<file path="config.mk">
export PLATFORM = asap7
export DESIGN_NAME = fre_meas_sched_flat
export DESIGN_NICKNAME = d
export VERILOG_FILES = /design/src/rtl/fre_meas_sched_if.sv /design/src/rtl/fre_meas_sched.sv /design/src/flat_wrapper.sv
export SDC_FILE = /design/constraint.sdc
export NUM_CORES = 1
export LEC_CHECK = 0
export BUFFER_PORTS_ARGS = -buffer_cell BUFx2_ASAP7_75t_R
export CAP_MARGIN = 20
export CORE_UTILIZATION = 45
export CORNER = WC
export CTS_CLUSTER_SIZE = 14
export DETAILED_ROUTE_END_ITERATION = 7
export PLACE_DENSITY_LB_ADDON = 0.05
export SLEW_MARGIN = 20
export SYNTH_ARGS = -nofsm -noshare
export SYNTH_HDL_FRONTEND = slang
export SYNTH_SLANG_ARGS = --single-unit
</file>
<file path="constraint.sdc">
# times in ps, capacitances in fF
create_clock -name clk_100M -period 530 [get_ports clk_100M]
set_input_delay 106 -clock clk_100M [delete_from_list [all_inputs] [get_ports clk_100M]]
set_output_delay 106 -clock clk_100M [all_outputs]
set_load 5 [all_outputs]
</file>
<file path="src/rtl/fre_meas_sched_if.sv">
// Result stream of the frequency measurement scheduler.
// Handshake: the producer raises res_valid with res_ch/res_M/res_N/res_timeout
// stable; the payload is consumed, and may only change, after a rising clock
// edge at which res_valid && res_ready are both high.
interface fre_meas_sched_if #(
   parameter int NCH = 4
);
   localparam int CHW = $clog2(NCH);

   logic           res_valid;
   logic           res_ready;
   logic [CHW-1:0] res_ch;
   logic [31:0]    res_M;
   logic [31:0]    res_N;
   logic           res_timeout;

   modport master (
      output res_valid,
      input  res_ready,
      output res_ch,
      output res_M,
      output res_N,
      output res_timeout
   );

   modport slave (
      input  res_valid,
      output res_ready,
      input  res_ch,
      input  res_M,
      input  res_N,
      input  res_timeout
   );
endinterface

</file>
<file path="src/rtl/fre_meas_sched.sv">
// Multi-channel equal-precision (reciprocal) frequency measurement scheduler.
// One shared counting engine is time-multiplexed over the enabled channels,
// lowest index first; each channel yields one (ch, M, N, timeout) result.
module fre_meas_sched #(
   parameter int          NCH            = 4,
   parameter int unsigned GATE_CYCLES    = 100_000_000,
   parameter int unsigned TIMEOUT_CYCLES = 200_000_000
) (
   input  logic              clk_100M,
   input  logic              rst_n,
   input  logic [NCH-1:0]    sig,
   input  logic [NCH-1:0]    ch_en,
   input  logic              start,
   output logic              busy,
   output logic              gate,
   output logic [2:0]        state_dbg,
   fre_meas_sched_if.master  res
);
   localparam int CHW = $clog2(NCH);

   // Elaboration-time parameter sanity: M must never wrap within a gate plus
   // the longest allowed wait for the closing edge.
   if (NCH < 2 || NCH > 8) begin : g_bad_nch
      $error("fre_meas_sched: NCH must be in 2..8");
   end
   if (GATE_CYCLES == 0 || TIMEOUT_CYCLES == 0) begin : g_bad_zero
      $error("fre_meas_sched: GATE_CYCLES and TIMEOUT_CYCLES must be nonzero");
   end
   if (64'(GATE_CYCLES) + 64'(TIMEOUT_CYCLES) >= 64'h1_0000_0000) begin : g_bad_range
      $error("fre_meas_sched: GATE_CYCLES + TIMEOUT_CYCLES must be below 2^32");
   end

   typedef enum logic [2:0] {
      S_IDLE   = 3'd0,
      S_SELECT = 3'd1,
      S_ARM    = 3'd2,
      S_COUNT  = 3'd3,
      S_CLOSE  = 3'd4,
      S_OUTPUT = 3'd5
   } state_t;

   state_t         state_q, state_nx;
   logic [NCH-1:0] sync1, sync2, sync3, edge_q;
   logic [NCH-1:0] mask_q;
   logic [CHW-1:0] ch_q;
   logic [CHW-1:0] sel_idx;
   logic           sel_found;
   logic           sel_edge;
   logic [31:0]    m_cnt, n_cnt, t_cnt;
   logic [31:0]    res_m_q, res_n_q;
   logic           res_to_q;
   logic           t_hit, g_done, accept;

   // Two-flop synchronizer, delayed copy, registered rising-edge pulse; the
   // fixed latency is the same at gate open and close so it cancels in M.
   always_ff @(posedge clk_100M or negedge rst_n) begin
      if (!rst_n) begin
         sync1  <= '0;
         sync2  <= '0;
         sync3  <= '0;
         edge_q <= '0;
      end else begin
         sync1  <= sig;
         sync2  <= sync1;
         sync3  <= sync2;
         edge_q <= sync2 & ~sync3;
      end
   end

   // Lowest remaining channel of the latched mask; served channels are
   // cleared from the mask, which gives the ascending scan order.
   always_comb begin
      sel_found = 1'b0;
      sel_idx   = '0;
      for (int i = NCH - 1; i >= 0; i--) begin
         if (mask_q[i]) begin
            sel_found = 1'b1;
            sel_idx   = CHW'(i);
         end
      end
   end

   assign sel_edge  = edge_q[ch_q];
   // t_cnt holds the number of completed wait cycles, so this is the last one.
   assign t_hit     = (t_cnt == 32'(TIMEOUT_CYCLES - 1));
   // In COUNT, m_cnt doubles as the gate counter (both start at 0 on opening).
   assign g_done    = (m_cnt == 32'(GATE_CYCLES - 1));
   assign accept    = start && (ch_en != '0);
   assign state_dbg = state_q;

   // State register.
   always_ff @(posedge clk_100M or negedge rst_n) begin
      if (!rst_n) state_q <= S_IDLE;
      else        state_q <= state_nx;
   end

   // Next-state and state-decoded outputs.
   always_comb begin
      state_nx      = state_q;
      busy          = (state_q != S_IDLE);
      gate          = (state_q == S_COUNT) || (state_q == S_CLOSE);
      res.res_valid = (state_q == S_OUTPUT);
      case (state_q)
         S_IDLE:   if (accept) state_nx = S_SELECT;
         S_SELECT: state_nx = sel_found ? S_ARM : S_IDLE;
         S_ARM: begin
            if (sel_edge)   state_nx = S_COUNT;
            else if (t_hit) state_nx = S_OUTPUT;
         end
         S_COUNT:  if (g_done) state_nx = S_CLOSE;
         S_CLOSE:  if (sel_edge || t_hit) state_nx = S_OUTPUT;
         S_OUTPUT: if (res.res_ready) state_nx = S_SELECT;
         default:  state_nx = S_IDLE;
      endcase
   end

   // Counting datapath and result registers.
   always_ff @(posedge clk_100M or negedge rst_n) begin
      if (!rst_n) begin
         mask_q   <= '0;
         ch_q     <= '0;
         m_cnt    <= '0;
         n_cnt    <= '0;
         t_cnt    <= '0;
         res_m_q  <= '0;
         res_n_q  <= '0;
         res_to_q <= 1'b0;
      end else begin
         case (state_q)
            S_IDLE: begin
               if (accept) mask_q <= ch_en;
            end
            S_SELECT: begin
               t_cnt <= '0;
               if (sel_found) ch_q <= sel_idx;
            end
            S_ARM: begin
               if (sel_edge) begin
                  m_cnt <= '0;
                  n_cnt <= '0;
               end else begin
                  t_cnt <= t_cnt + 32'd1;
                  if (t_hit) begin
                     res_m_q  <= '0;
                     res_n_q  <= '0;
                     res_to_q <= 1'b1;
                  end
               end
            end
            S_COUNT: begin
               m_cnt <= m_cnt + 32'd1;
               // An edge on the final gate cycle is still inside the gate.
               if (sel_edge) n_cnt <= n_cnt + 32'd1;
               if (g_done)   t_cnt <= '0;
            end
            S_CLOSE: begin
               m_cnt <= m_cnt + 32'd1;
               if (sel_edge) begin
                  res_m_q  <= m_cnt + 32'd1;
                  res_n_q  <= n_cnt + 32'd1;
                  res_to_q <= 1'b0;
               end else begin
                  t_cnt <= t_cnt + 32'd1;
                  if (t_hit) begin
                     res_m_q  <= '0;
                     res_n_q  <= '0;
                     res_to_q <= 1'b1;
                  end
               end
            end
            S_OUTPUT: begin
               if (res.res_ready) mask_q[ch_q] <= 1'b0;
            end
            default: ;
         endcase
      end
   end

   assign res.res_ch      = ch_q;
   assign res.res_M       = res_m_q;
   assign res.res_N       = res_n_q;
   assign res.res_timeout = res_to_q;
endmodule

</file>
<file path="src/flat_wrapper.sv">
// flat-port wrapper written by rule: the top's interface ports become plain ports
module fre_meas_sched_flat 
#(
   parameter int          NCH            = 4,
   parameter int unsigned GATE_CYCLES    = 100_000_000,
   parameter int unsigned TIMEOUT_CYCLES = 200_000_000
)
  (clk_100M, rst_n, sig, ch_en, start, busy, gate, state_dbg, res_res_valid, res_res_ready, res_res_ch, res_res_M, res_res_N, res_res_timeout);
  fre_meas_sched_if #(.NCH(NCH)) res_i ();
  input  logic clk_100M;
  input  logic rst_n;
  input  logic [NCH-1:0] sig;
  input  logic [NCH-1:0] ch_en;
  input  logic start;
  output logic busy;
  output logic gate;
  output logic [2:0] state_dbg;
  output wire logic [$bits(res_i.res_valid)-1:0] res_res_valid;
  input wire logic [$bits(res_i.res_ready)-1:0] res_res_ready;
  output wire logic [$bits(res_i.res_ch)-1:0] res_res_ch;
  output wire logic [$bits(res_i.res_M)-1:0] res_res_M;
  output wire logic [$bits(res_i.res_N)-1:0] res_res_N;
  output wire logic [$bits(res_i.res_timeout)-1:0] res_res_timeout;
  assign res_res_valid = res_i.res_valid;
  assign res_i.res_ready = res_res_ready;
  assign res_res_ch = res_i.res_ch;
  assign res_res_M = res_i.res_M;
  assign res_res_N = res_i.res_N;
  assign res_res_timeout = res_i.res_timeout;
  fre_meas_sched #(.NCH(NCH), .GATE_CYCLES(GATE_CYCLES), .TIMEOUT_CYCLES(TIMEOUT_CYCLES)) u_core (.clk_100M(clk_100M), .rst_n(rst_n), .sig(sig), .ch_en(ch_en), .start(start), .busy(busy), .gate(gate), .state_dbg(state_dbg), .res(res_i));
endmodule
</file>
# Word level (Yosys, flattened, before mapping)
# Cells that the tools add are included.
# classes
bitwise	4
n_mul	0
shifts	0
mux	42
order_cmp	2
reduce_logical	21
eq_ne	16
n_addsub	3
div	0
# op_table
op	count
32-bit 2-to-1 mux	10
32-bit one-hot mux with 2 select lines	4
32-bit by 1-bit adder with 32-bit output, second input constant	3
32-bit one-hot mux with 3 select lines	1
32-bit by 27-bit == test with 1-bit output, second input constant	1
32-bit by 28-bit == test with 1-bit output, second input constant	1
3-bit 2-to-1 mux	6
3-bit one-hot mux with 6 select lines	1
2-bit 2-to-1 mux	5
2-bit by 1-bit != test with 1-bit output, second input constant	5
1-bit 2-to-1 mux	9
3-bit AND reduction	3
4-bit AND	2
4-bit 2-to-1 mux	2
4-bit inverter	2
4-bit one-hot mux with 2 select lines	1
2-bit nonzero test	4
3-bit by 2-bit == test with 1-bit output, second input constant	2
3-bit == test, second input constant	2
2-bit != test, second input constant	3
2-bit AND reduction	3
3-bit nonzero test	2
5-bit AND reduction	1
4-bit nonzero test	1
other kinds (11)	14
# totals
register_bits	186
mem_bits_rw	0
latchBits	0
rom_bits	0
n_memories	0
elab_cells	101

# Logic depth before layout (Yosys ltp)
# Gate-level depths: netlist of run 1.
# logic_depth
ltp_word	8
depth_mapped	10
ltp_nobuf	7

# Worst setup path before layout of run 1
# OpenSTA, ideal clock, no wires.
# synth_path
path_type	reg-to-reg
from	register u_core.n_cnt[0]
to	register u_core.n_cnt[22]
setup_time_ps	41.1
t_arrival_ps	564.1
path_buffers	3
setup_slack_ps	-75.2
path_stages_with_launch	10
cell_sequence	DFFASRHQNx1 -> BUFx6f -> OR5x1 -> BUFx3 -> OR5x1 -> OR5x1 -> BUFx3 -> OR4x1 -> AO21x1 -> OAI22x1
# synth_between
elab_chain_cells	3
# synth_lines
element	line_no	rtl
start, declared	fre_meas_sched.sv:49	logic [31:0] m_cnt, n_cnt, t_cnt;
start signal, assigned	fre_meas_sched.sv:153	if (sel_edge) n_cnt <= n_cnt + 32'd1;
32-bit by 1-bit adder with 32-bit output	fre_meas_sched.sv:153	
32-bit 2-to-1 mux	fre_meas_sched.sv:153	
32-bit one-hot mux with 2 select lines	fre_meas_sched.sv:129	case (state_q)
# No other way between the ends. The select of a mux whose other input is x is not followed.
# A chain may end at the register's enable or synchronous reset.

# Worst setup path after layout of run 1
# layout_path
from	register u_core.m_cnt[3]
to	register u_core.t_cnt[8]
# layout_between
elab_chain_cells	3
# layout_lines
element	line_no	rtl
start, declared	fre_meas_sched.sv:49	
start signal, assigned	fre_meas_sched.sv:151	m_cnt <= m_cnt + 32'd1;
start signal, assigned	fre_meas_sched.sv:157	m_cnt <= m_cnt + 32'd1;
32-bit by 27-bit == test with 1-bit output	fre_meas_sched.sv:87	assign g_done = (m_cnt == 32'(GATE_CYCLES - 1));
2-bit by 1-bit != test with 1-bit output (no line)	--	
3-bit AND reduction (no line)	--	
end signal, assigned	fre_meas_sched.sv:142	t_cnt <= t_cnt + 32'd1;
end signal, assigned	fre_meas_sched.sv:163	t_cnt <= t_cnt + 32'd1;
end, declared	fre_meas_sched.sv:49	
# No other way between the ends.

==> results_dict.tcl, run 1 <==
set metrics [dict create \
    status "finished, final reports clean" \
    ys_warn_count 1 \
    path_clk_slew_ps 26 \
    grt_use_total_pct 9.68 \
    dr.pass1.iters 4 \
    maxCapViolCount 0 \
    worstSetupPathType "reg2reg" \
    r2r_slack_ps 10 \
    clk_latency_ps 129 \
    fp.dieW_um 20.4 \
    worstPathMaxFanout 29 \
    final_hold_viol_count 0 \
    p_total_w 0.000513 \
    drtIter0Drc 337 \
    final-max-slew-violation-count 0 \
    synth-async-reset-ratio_pct 100 \
    crit_required_ps 648 \
    placed_area_um2 172 \
    routed.top_layer "M5" \
    antenna_cells 0 \
    final.setup_skew_ps 8.74 \
    fin_worst_hold_slack_ps 9.17 \
    reg2reg_depth 7 \
    synth_ff_type "DFFASRHQNx1" \
    fmax_mhz 1920 \
    wl_per_cell_um 2.14 \
    swShare_pct 29.7 \
    dpl_worst_slack_ps 9.73 \
    finalSetupViolCount 0 \
    r2r-start "u_core.m_cnt[3]" \
    layout-drive-gt1-share_pct 29.0 \
    r2r-end "u_core.t_cnt[8]" \
    port-buffer-count 84 \
    grt_first_pass_wirelength_mm 5.15 \
    via_count 11200 \
    clockBufferDepth 2 \
    cts_tree "built" \
    setup_ws_ps 10.4 \
    synth-seq-cells 186 \
    switchingPower_w 0.000152 \
    final_util_pct 54.1 \
    nets 1391 \
    syn-cell-area_um2 152 \
    start_util_pct 45.8 \
    grt_pass1_vias 10100 \
    max_slew_margin_pct 24.9 \
    synthToLayoutAreaGrowth_pct 17.9 \
    wl_m4_um 239 \
    synth_top_area_share_pct 46.3 \
    postSynthCellCount 1055 \
    drc 0 \
    p_comb_share_pct 9.5 \
    fin_area_um2 180 \
    rsz0062_at_grt "yes" \
    dpl.hpwl_mm 2.29 \
    die_y_um 20.4 \
    cp.arrival_ps 637 \
    routed_wl_mm 3.26 \
    die_area_um2 416 \
    clock-root-buffer "BUFx4" \
    cts_buffers 17 \
    syn_area_per_cell_um2 0.144 \
    gp_congestion 0.560 \
    p_seq_share_pct 38.8 \
    ir_drop_mv 1.69 \
    p_clk_share_pct 51.6 \
    fp.coreArea_um2 332 \
    fin_crit_sh_pct 98.0 \
    power-per-cell-area_nw_per_um2 2860 \
    grt_max_degree 75 \
    worst_pin_slew_ps 240 \
    power.leakage_nw 2090 \
    min_path_type "in2async" \
    grt-ovfl-total 0 \
    m3_length_mm 1.64 \
    drt-m2-wl_mm 1.32 \
    ys_types 33 \
    rows 67 \
    period_minus_slack_ps 520 \
    boundaryPins 85 \
    ant_nets 0 \
    htreeDepth 4 \
    avgViaCountPerCell 7.35 \
    numClockSinks 186 \
    cp-start-kind "flip-flop" \
    p_int_w 0.000358 \
    ys_seq_area_share_pct 46.3 \
    yosys-top-cells-area "DFFASRHQNx1 46%, BUFx2 5.3%, AO21x1 4.8%" \
    synth_largest_area_cell "DFFASRHQNx1" \
    crit_path_end_kind "flip-flop" \
]
## cells by family after synthesis
family	count (synthesis)	share of synthesized area, %
compound gates	283	21.5
simple gates	324	20.7
buf+inv	240	9.23
xor+xnor	21	2.22
other cells	1	0.0287
flops	186	46.3
## cell type report
class	count	area (um2)
Clock buffer	24	4.58
Clock inverter	7	0.656
Fill cell	1832	153
Inverter	123	5.51
Multi-Input combinational cell	628	67.8
Sequential cell	186	70.5
Tap cell	134	3.91
Tie cell	186	8.14
Timing Repair Buffer	237	18.5
## how the worst max path moves through the flow
stage / end / depth (start not counted) / startpoint
floorplan: u_core.res.res_N[20] / 9 / u_core.n_cnt[1]
global placement: u_core.res.res_N[21] / 6 / u_core.n_cnt[1]
detailed placement: u_core.n_cnt[21] / 6 / u_core.n_cnt[1]
CTS: res_res_valid / 4 / u_core.state_dbg[0]
global route: gate / 5 / u_core.state_dbg[1]
finish: u_core.t_cnt[8] / 7 / u_core.m_cnt[3]
## layer usage
layer	GRT usage, %	vias to the layer above
M7	0	-
M6	0	0
M5	2.22	0
M4	2.46	71
M3	19.5	536
M2	23.2	6450
M1	-	4146
## worst max-delay path, stage by stage, from the launching register on
cell and delay (ps):
DFFASRHQNx1 97, OR5x1 93, BUFx2 43, NOR2x1 40, NAND2x1 35, OA21x2 94, OA31x2 74, OA21x2 28
## Yosys cell counts (35+ instances only)
library cell / n
OR4x1: 37
AO21x1: 83
DFFASRHQNx1: 186
OR3x1: 47
NOR2x1: 48
NAND2x1: 44
INVx1: 123
AO32x1: 38
OA21x2: 36
OR2x2: 35
OAI22x1: 36
OAI21x1: 38
BUFx2: 111
## layout by cell type (no fill, tap or decap), types with 4 or more instances in the layout
| cell | netlist | routed |
|---|---|---|
| AND5x1 | 29 | 29 |
| AO21x1 | 83 | 82 |
| TIEHIx1 | 1 | 186 |
| OA21x2 | 36 | 36 |
| NAND2x1 | 44 | 44 |
| BUFx5 | 0 | 8 |
| OR4x1 | 37 | 37 |
| DFFASRHQNx1 | 186 | 186 |
| OR2x2 | 35 | 35 |
| BUFx2 | 111 | 209 |
| AO31x2 | 6 | 6 |
| NOR2x1 | 48 | 46 |
| AOI211x1 | 4 | 4 |
| BUFx8 | 0 | 4 |
| AOI21x1 | 16 | 16 |
| BUFx10 | 0 | 19 |
| OR3x1 | 47 | 46 |
| INVx4 | 0 | 4 |
| AO22x1 | 17 | 17 |
| BUFx3 | 5 | 12 |
| NOR3x1 | 4 | 4 |
| AND3x1 | 18 | 17 |
| AND2x2 | 19 | 19 |
| OA211x2 | 5 | 5 |
| XOR2x2 | 6 | 6 |
| OAI21x1 | 38 | 38 |
| AND4x1 | 17 | 17 |
| XNOR2x2 | 14 | 14 |
| BUFx6f | 1 | 7 |
| AO32x1 | 38 | 38 |
| OAI22x1 | 36 | 36 |
| OR5x1 | 15 | 15 |
| NAND3x1 | 11 | 11 |
| INVx1 | 123 | 118 |
## power by group through the flow
stage	Combinational [W]	Clock, W	Sequential [W]
global route	0.0000523	0.000280	0.000199
floorplan	0.0000285	0	0.000207
global placement	0.0000462	0	0.000204
CTS	0.0000471	0.000269	0.000199
finish	0.0000489	0.000265	0.000199
detailed placement	0.0000461	0	0.000204
## what timing repair did
action	in CTS	in global routing
cloned	0	0
pin swaps	1	7
endpoints found under the hold margin	25	4
resized for setup	7	7
endpoints found under the setup margin	3	19
hold buffers	9	4
setup buffers	6	12
## registers in the layout (all words and copies together) (netlist names)
register	cells
u_core.edge_q	4
u_core.m_cnt	32
u_core.mask_q	4
u_core.n_cnt	32
u_core.res.res_M	32
u_core.res.res_N	32
u_core.res.res_ch	2
u_core.res.res_timeout	1
u_core.state_dbg	3
u_core.sync1	4
u_core.sync2	4
u_core.sync3	4
u_core.t_cnt	32
## metrics by stage
step | TNS, ps | cells
2_1_floorplan | -1834 | 1240
3_3_place_gp | 0 | 1463
3_5_place_dp | 0 | 1463
4_1_cts | 0 | 1509
5_1_grt | -2.83 | 1525
6_report | 0 | 1525
Note: power is estimated with default switching activity, not from simulation.
==> run 2: changes to the inputs <==
- ABC_AREA: default -> 1
- PLACE_DENSITY: default -> 0.66
- PLACE_DENSITY_LB_ADDON: 0.05 -> default
==> results_dict.tcl, run 2 <==
set metrics [dict create \
    synthTopCellsByCount "262 x NAND2x1, 203 x INVx1, 196 x NOR2x1, 186 x DFFASRHQNx1, 163 x OAI21x1" \
    cts_buffers 17 \
    max_slew_margin_pct 41.9 \
    clockBufferDepth 2 \
    die_y_um 22.0 \
    grt_use_total_pct 9.03 \
    synth-async-reset-ratio_pct 100 \
    synth_ff_type "DFFASRHQNx1" \
    cp-start-kind "flip-flop" \
    placed_area_um2 198 \
    dpl.hpwl_mm 2.68 \
    path_clk_slew_ps 26 \
    fin_area_um2 205 \
    rsz0062_at_grt "yes" \
    final-max-slew-violation-count 0 \
    worstSetupPathType "reg2out" \
    worst_pin_slew_ps 186 \
    finalSetupViolCount 0 \
    layout-drive-gt1-share_pct 18.6 \
    dr.pass1.iters 4 \
    period_minus_slack_ps 522 \
    gp_congestion 0.577 \
    crit_required_ps 424 \
    grt-ovfl-total 0 \
    yosys-top-cells-area "DFFASRHQNx1 39%, NAND2x1 13%, OAI21x1 11%" \
    fp.coreArea_um2 393 \
    fp.dieW_um 22.0 \
    synth-seq-cells 186 \
    drtIter0Drc 183 \
    routed_wl_mm 3.51 \
    die_area_um2 482 \
    htreeDepth 4 \
    ant_nets 0 \
    power-per-cell-area_nw_per_um2 4240 \
    grt_max_degree 59 \
    grt_first_pass_wirelength_mm 5.63 \
    ys_seq_area_share_pct 39.3 \
    synth_top_area_share_pct 39.3 \
    final.setup_skew_ps 8.88 \
    grt_pass1_vias 11400 \
    layout.cells.most_common_list "260 x NAND2x1, 201 x INVx1, 193 x NOR2x1" \
    avgViaCountPerCell 6.58 \
    port-buffer-count 84 \
    worstPathMaxFanout 3 \
    n_fill_cell 2202 \
    maxCapViolCount 0 \
    cts_tree "built" \
    cp.arrival_ps 416 \
    crit_path_end_kind "primary output" \
    syn-cell-area_um2 179 \
    status "finished, final reports clean" \
    via_count 12000 \
    synthToLayoutAreaGrowth_pct 14.5 \
    fin_crit_sh_pct 98.5 \
    wl_per_cell_um 1.93 \
    numClockSinks 186 \
    ys_types 30 \
    rows 73 \
    power.leakage_nw 2210 \
    fmax_mhz 1920 \
    postSynthCellCount 1350 \
    final_util_pct 52.2 \
    boundaryPins 85 \
    drc 0 \
    syn_area_per_cell_um2 0.133 \
    synth_largest_area_cell "DFFASRHQNx1" \
    final_hold_viol_count 0 \
    synth_most_common_cell "NAND2x1" \
    antenna_cells 0 \
    nets 1675 \
    min_path_type "in2async" \
    clock-root-buffer "BUFx4" \
    final_common_cell "NAND2x1" \
    clk_latency_ps 130 \
    ir_drop_mv 3.89 \
    ys_warn_count 1 \
    start_util_pct 45.6 \
]
-- run 2: cell count changes in the layout (fill, tap and decap cells not counted), sizes merged, moves of 29 or more --
cell   previous run  this run
NAND2            44       267
BUF             261       183
NAND3            11        57
NOR2             48       203
AO21             83        30
INV             130       219
OA21             36         5
AND5             29         0
OR3              47        13
AO32             38         0
OR4              37         0
OAI21            38       163
-- run 2: layout make-up --
cell class	count	area [um2]	area share, %
inverter	211	9.39	4.58
timing repair buffer	160	12.8	6.22
clock inverter	8	0.729	0.355
tap	146	4.26	2.07
tie	186	8.14	3.96
clock buffer	23	4.34	2.12
sequential	186	70.5	34.4
multi-input combinational	901	95.1	46.3
-- run 2: worst paths after layout --
| path | startpoint | end | slack [ps] | cells past startpoint |
|---|---|---|---|---|
| setup reg to reg | u_core.state_dbg[2] | u_core.t_cnt[20] | 25 | 10 |
| setup / recovery | u_core.state_dbg[2] | gate | 8 | 6 |
| max in group asynchronous | rst_n | u_core.m_cnt[12] | 330 | 3 |
| min in group clk_100M | ch_en[2] | u_core.mask_q[2] | 22 | 4 |
| hold / removal | rst_n | u_core.t_cnt[25] | 6 | 2 |
| hold reg to reg | u_core.sync2[1] | u_core.sync3[1] | 66 | 1 |
-- run 2: worst max-delay path, cell delays in order, from the launching register on --
cell and delay [ps]:
DFFASRHQNx1 121, INVx2 37, NAND2x2 27, NOR2x2 24
NOR2x2 22, INVx3 21, BUFx6f 31
-- run 2: timing repair --
| item | 4_1_cts | 5_1_grt |
|---|---|---|
| endpoints found under the hold margin | 59 | 0 |
| setup endpoints to repair | 2 | 14 |
| hold buffers | 9 | 0 |
| gates resized for setup | 14 | 4 |
| pin swaps | 5 | 2 |
| setup buffers | 10 | 2 |
-- run 2: layer usage --
layer	wire length [um]	up-vias	part of all wire [%]	track usage, %
M4	211	67	6.0	2.00
M2	1400	6811	40	20.5
M1	-	4623	-	-
M6	0	0	0	0
M3	1830	476	52	19.3
M7	0	-	0	0
M5	69	0	2.0	2.03
-- run 2: logic make-up (layout without fill, tap and decap cells) --
kind of cell              Yosys count  in the layout  share of synthesized area (%)
DFF                               186            186                           39.3
and+or+nand+nor                   610            610                           32.9
other                               1            186                         0.0244
AOI/OAI and AO/OA                 254            254                           16.7
buffers and inverters             262            402                           7.75
xor gates and xnor gates           37             37                           3.31
-- run 2: through the flow --
stage / TNS (ps) / hold WS (ps) / std cells / power (W) / setup WS [ps]
after floorplan: 0 / 67.2 / 1535 / 0.000543 / 17.0
after global placement: 0 / 67.4 / 1769 / 0.000591 / 34.3
after detailed placement: 0 / 68.2 / 1769 / 0.000594 / 28.2
after CTS: 0 / 11.4 / 1819 / 0.000872 / 1.02
after global routing: -21.5 / 9.05 / 1821 / 0.000903 / -17.6
final: 0 / 5.73 / 1821 / 0.000870 / 7.82
-- run 2: report_power, final --
| group | total [W] | switching [W] | internal [W] | leakage [nW] |
|---|---|---|---|---|
| sequential | 0.000248 | 0.0000204 | 0.000227 | 351 |
| combinational | 0.000363 | 0.000252 | 0.000109 | 1760 |
| clock | 0.000260 | 0.000122 | 0.000138 | 100 |
==> run 3: changes to the inputs <==
- MAX_ROUTING_LAYER: default -> M5
==> results_dict.tcl, run 3 (synthesized netlist as in run 2, its figures left out) <==
set metrics [dict create \
    status "finished, final reports clean" \
    start_util_pct 45.6 \
    grt_use_m3_pct 18.9 \
    p_total_w 0.000859 \
    m2_usage_pct 21.2 \
    ant_nets 0 \
    cp-start-kind "flip-flop" \
    period_minus_slack_ps 523 \
    htreeDepth 4 \
    numClockSinks 186 \
    gp_congestion 0.641 \
    grt-ovfl-total 0 \
    fp.coreArea_um2 393 \
    final.setup_skew_ps 8.93 \
    worst_pin_slew_ps 153 \
    dpl.hpwl_mm 2.66 \
    worstPathMaxFanout 3 \
    die_y_um 22.0 \
    placed_cells 1769 \
    final-max-slew-violation-count 0 \
    die_area_um2 482 \
    rsz0062_at_grt "yes" \
    clk_latency_ps 130 \
    drc 0 \
    cp.arrival_ps 417 \
    boundaryPins 85 \
    routed_wl_mm 3.48 \
    min_path_type "in2async" \
    placed_area_um2 198 \
    crit_path_end_kind "primary output" \
    fp.dieW_um 22.0 \
    cts_tree "built" \
    rows 73 \
    finalSetupViolCount 0 \
    fin_worst_hold_slack_ps 13.6 \
    crit_required_ps 424 \
    maxCapViolCount 0 \
    clock-root-buffer "BUFx4" \
    path_clk_slew_ps 28 \
    max_slew_margin_pct 52.2 \
    layout.cells.non_filler 1822 \
    layout.cells.most_common_list "260 x NAND2x1, 201 x INVx1, 193 x NOR2x1" \
    cts_buffers 17 \
    fin_area_um2 205 \
    ir_drop_mv 4.67 \
    wl_per_cell_um 1.91 \
    grt_first_pass_wirelength_mm 5.64 \
    fin_crit_sh_pct 98.6 \
    m4_usage_pct 1.74 \
    final_hold_viol_count 0 \
    dr.pass1.iters 3 \
    power-per-cell-area_nw_per_um2 4190 \
    power.leakage_nw 2210 \
    layout-drive-gt1-share_pct 18.6 \
    grt_use_total_pct 11.8 \
    via_count 11800 \
    synthToLayoutAreaGrowth_pct 14.4 \
    grt_max_degree 59 \
    drtIter0Drc 173 \
    port-buffer-count 84 \
    avgViaCountPerCell 6.46 \
    clockBufferDepth 2 \
    nets 1676 \
    fmax_mhz 1910 \
    grt_pass1_vias 11200 \
    worstSetupPathType "reg2out" \
    final_common_cell "NAND2x1" \
    top_usage_layer "M2" \
    antenna_cells 0 \
]
## run 3: cell types whose count changed in the layout (fill, tap and decap cells not counted)
cell,delta
BUFx8,-3
INVx4,+2
BUFx2,+1
INVx6,+2
INVx5,-1
INVx3,+2
BUFx6f,-1
BUFx3,-1
## run 3: layout make-up
cell class	instances	area [um2]
Fill cell	2159	188
Multi-Input combinational cell	901	95.1
Sequential cell	186	70.5
Timing Repair Buffer	161	12.9
Inverter	211	9.39
Tie cell	186	8.14
Tap cell	146	4.26
Clock buffer	18	3.54
Clock inverter	13	1.18
## run 3: worst max-delay path, stage by stage (launching register included)
cell	delay, ps
DFFASRHQNx1	116
INVx2	33
NAND2x2	32
NOR2x2	28
NOR2x2	25
INVx3	18
BUFx6f	31
## run 3: repair_timing
| action | CTS | global route |
|---|---|---|
| endpoints found under the hold margin | 59 | 0 |
| resized for setup | 12 | 9 |
| gates cloned | 0 | 0 |
| pin swaps | 3 | 1 |
| setup buffers | 9 | 4 |
| setup endpoints to repair | 2 | 17 |
| hold buffers | 9 | 0 |
## run 3: worst paths after layout
check                               startpoint              endpoint  slack (ps)  cells past startpoint
max                        u_core.state_dbg[2]                  gate           7                      6
min                                      rst_n      u_core.t_cnt[25]          14                      2
max reg2reg                u_core.state_dbg[2]   u_core.state_dbg[0]          20                      9
min reg2reg                    u_core.sync1[0]       u_core.sync2[0]          61                      1
max in group asynchronous                rst_n  u_core.res.res_N[26]         349                      3
min in group clk_100M                 ch_en[2]      u_core.mask_q[2]          23                      4
## run 3: power by group
part	switching (W)	total, W	internal, W
Combinational	0.000251	0.000363	0.000111
Clock	0.000127	0.000247	0.000119
Sequential	0.0000211	0.000249	0.000227
Total	0.000399	0.000859	0.000458
## run 3: per-stage QoR
step | worst slack, ps | TNS [ps] | util (%)
after global routing | -12.3 | -16.0 | 52.2
after CTS | -0.673 | -0.673 | 52.1
final | 7.29 | 0 | 52.2
after global placement | 34.5 | 0 | 50.4
after floorplan | 17.0 | 0 | -
after detailed placement | 27.3 | 0 | 50.4
## run 3: layer usage
layer / share of wire [%] / vias to the layer above / routed length, um
M1: - / 4625 / -
M2: 40 / 6650 / 1400
M3: 52 / 430 / 1800
M4: 5.8 / 70 / 202
M5: 1.9 / 0 / 66
M6: 0 / 0 / 0
M7: 0 / - / 0
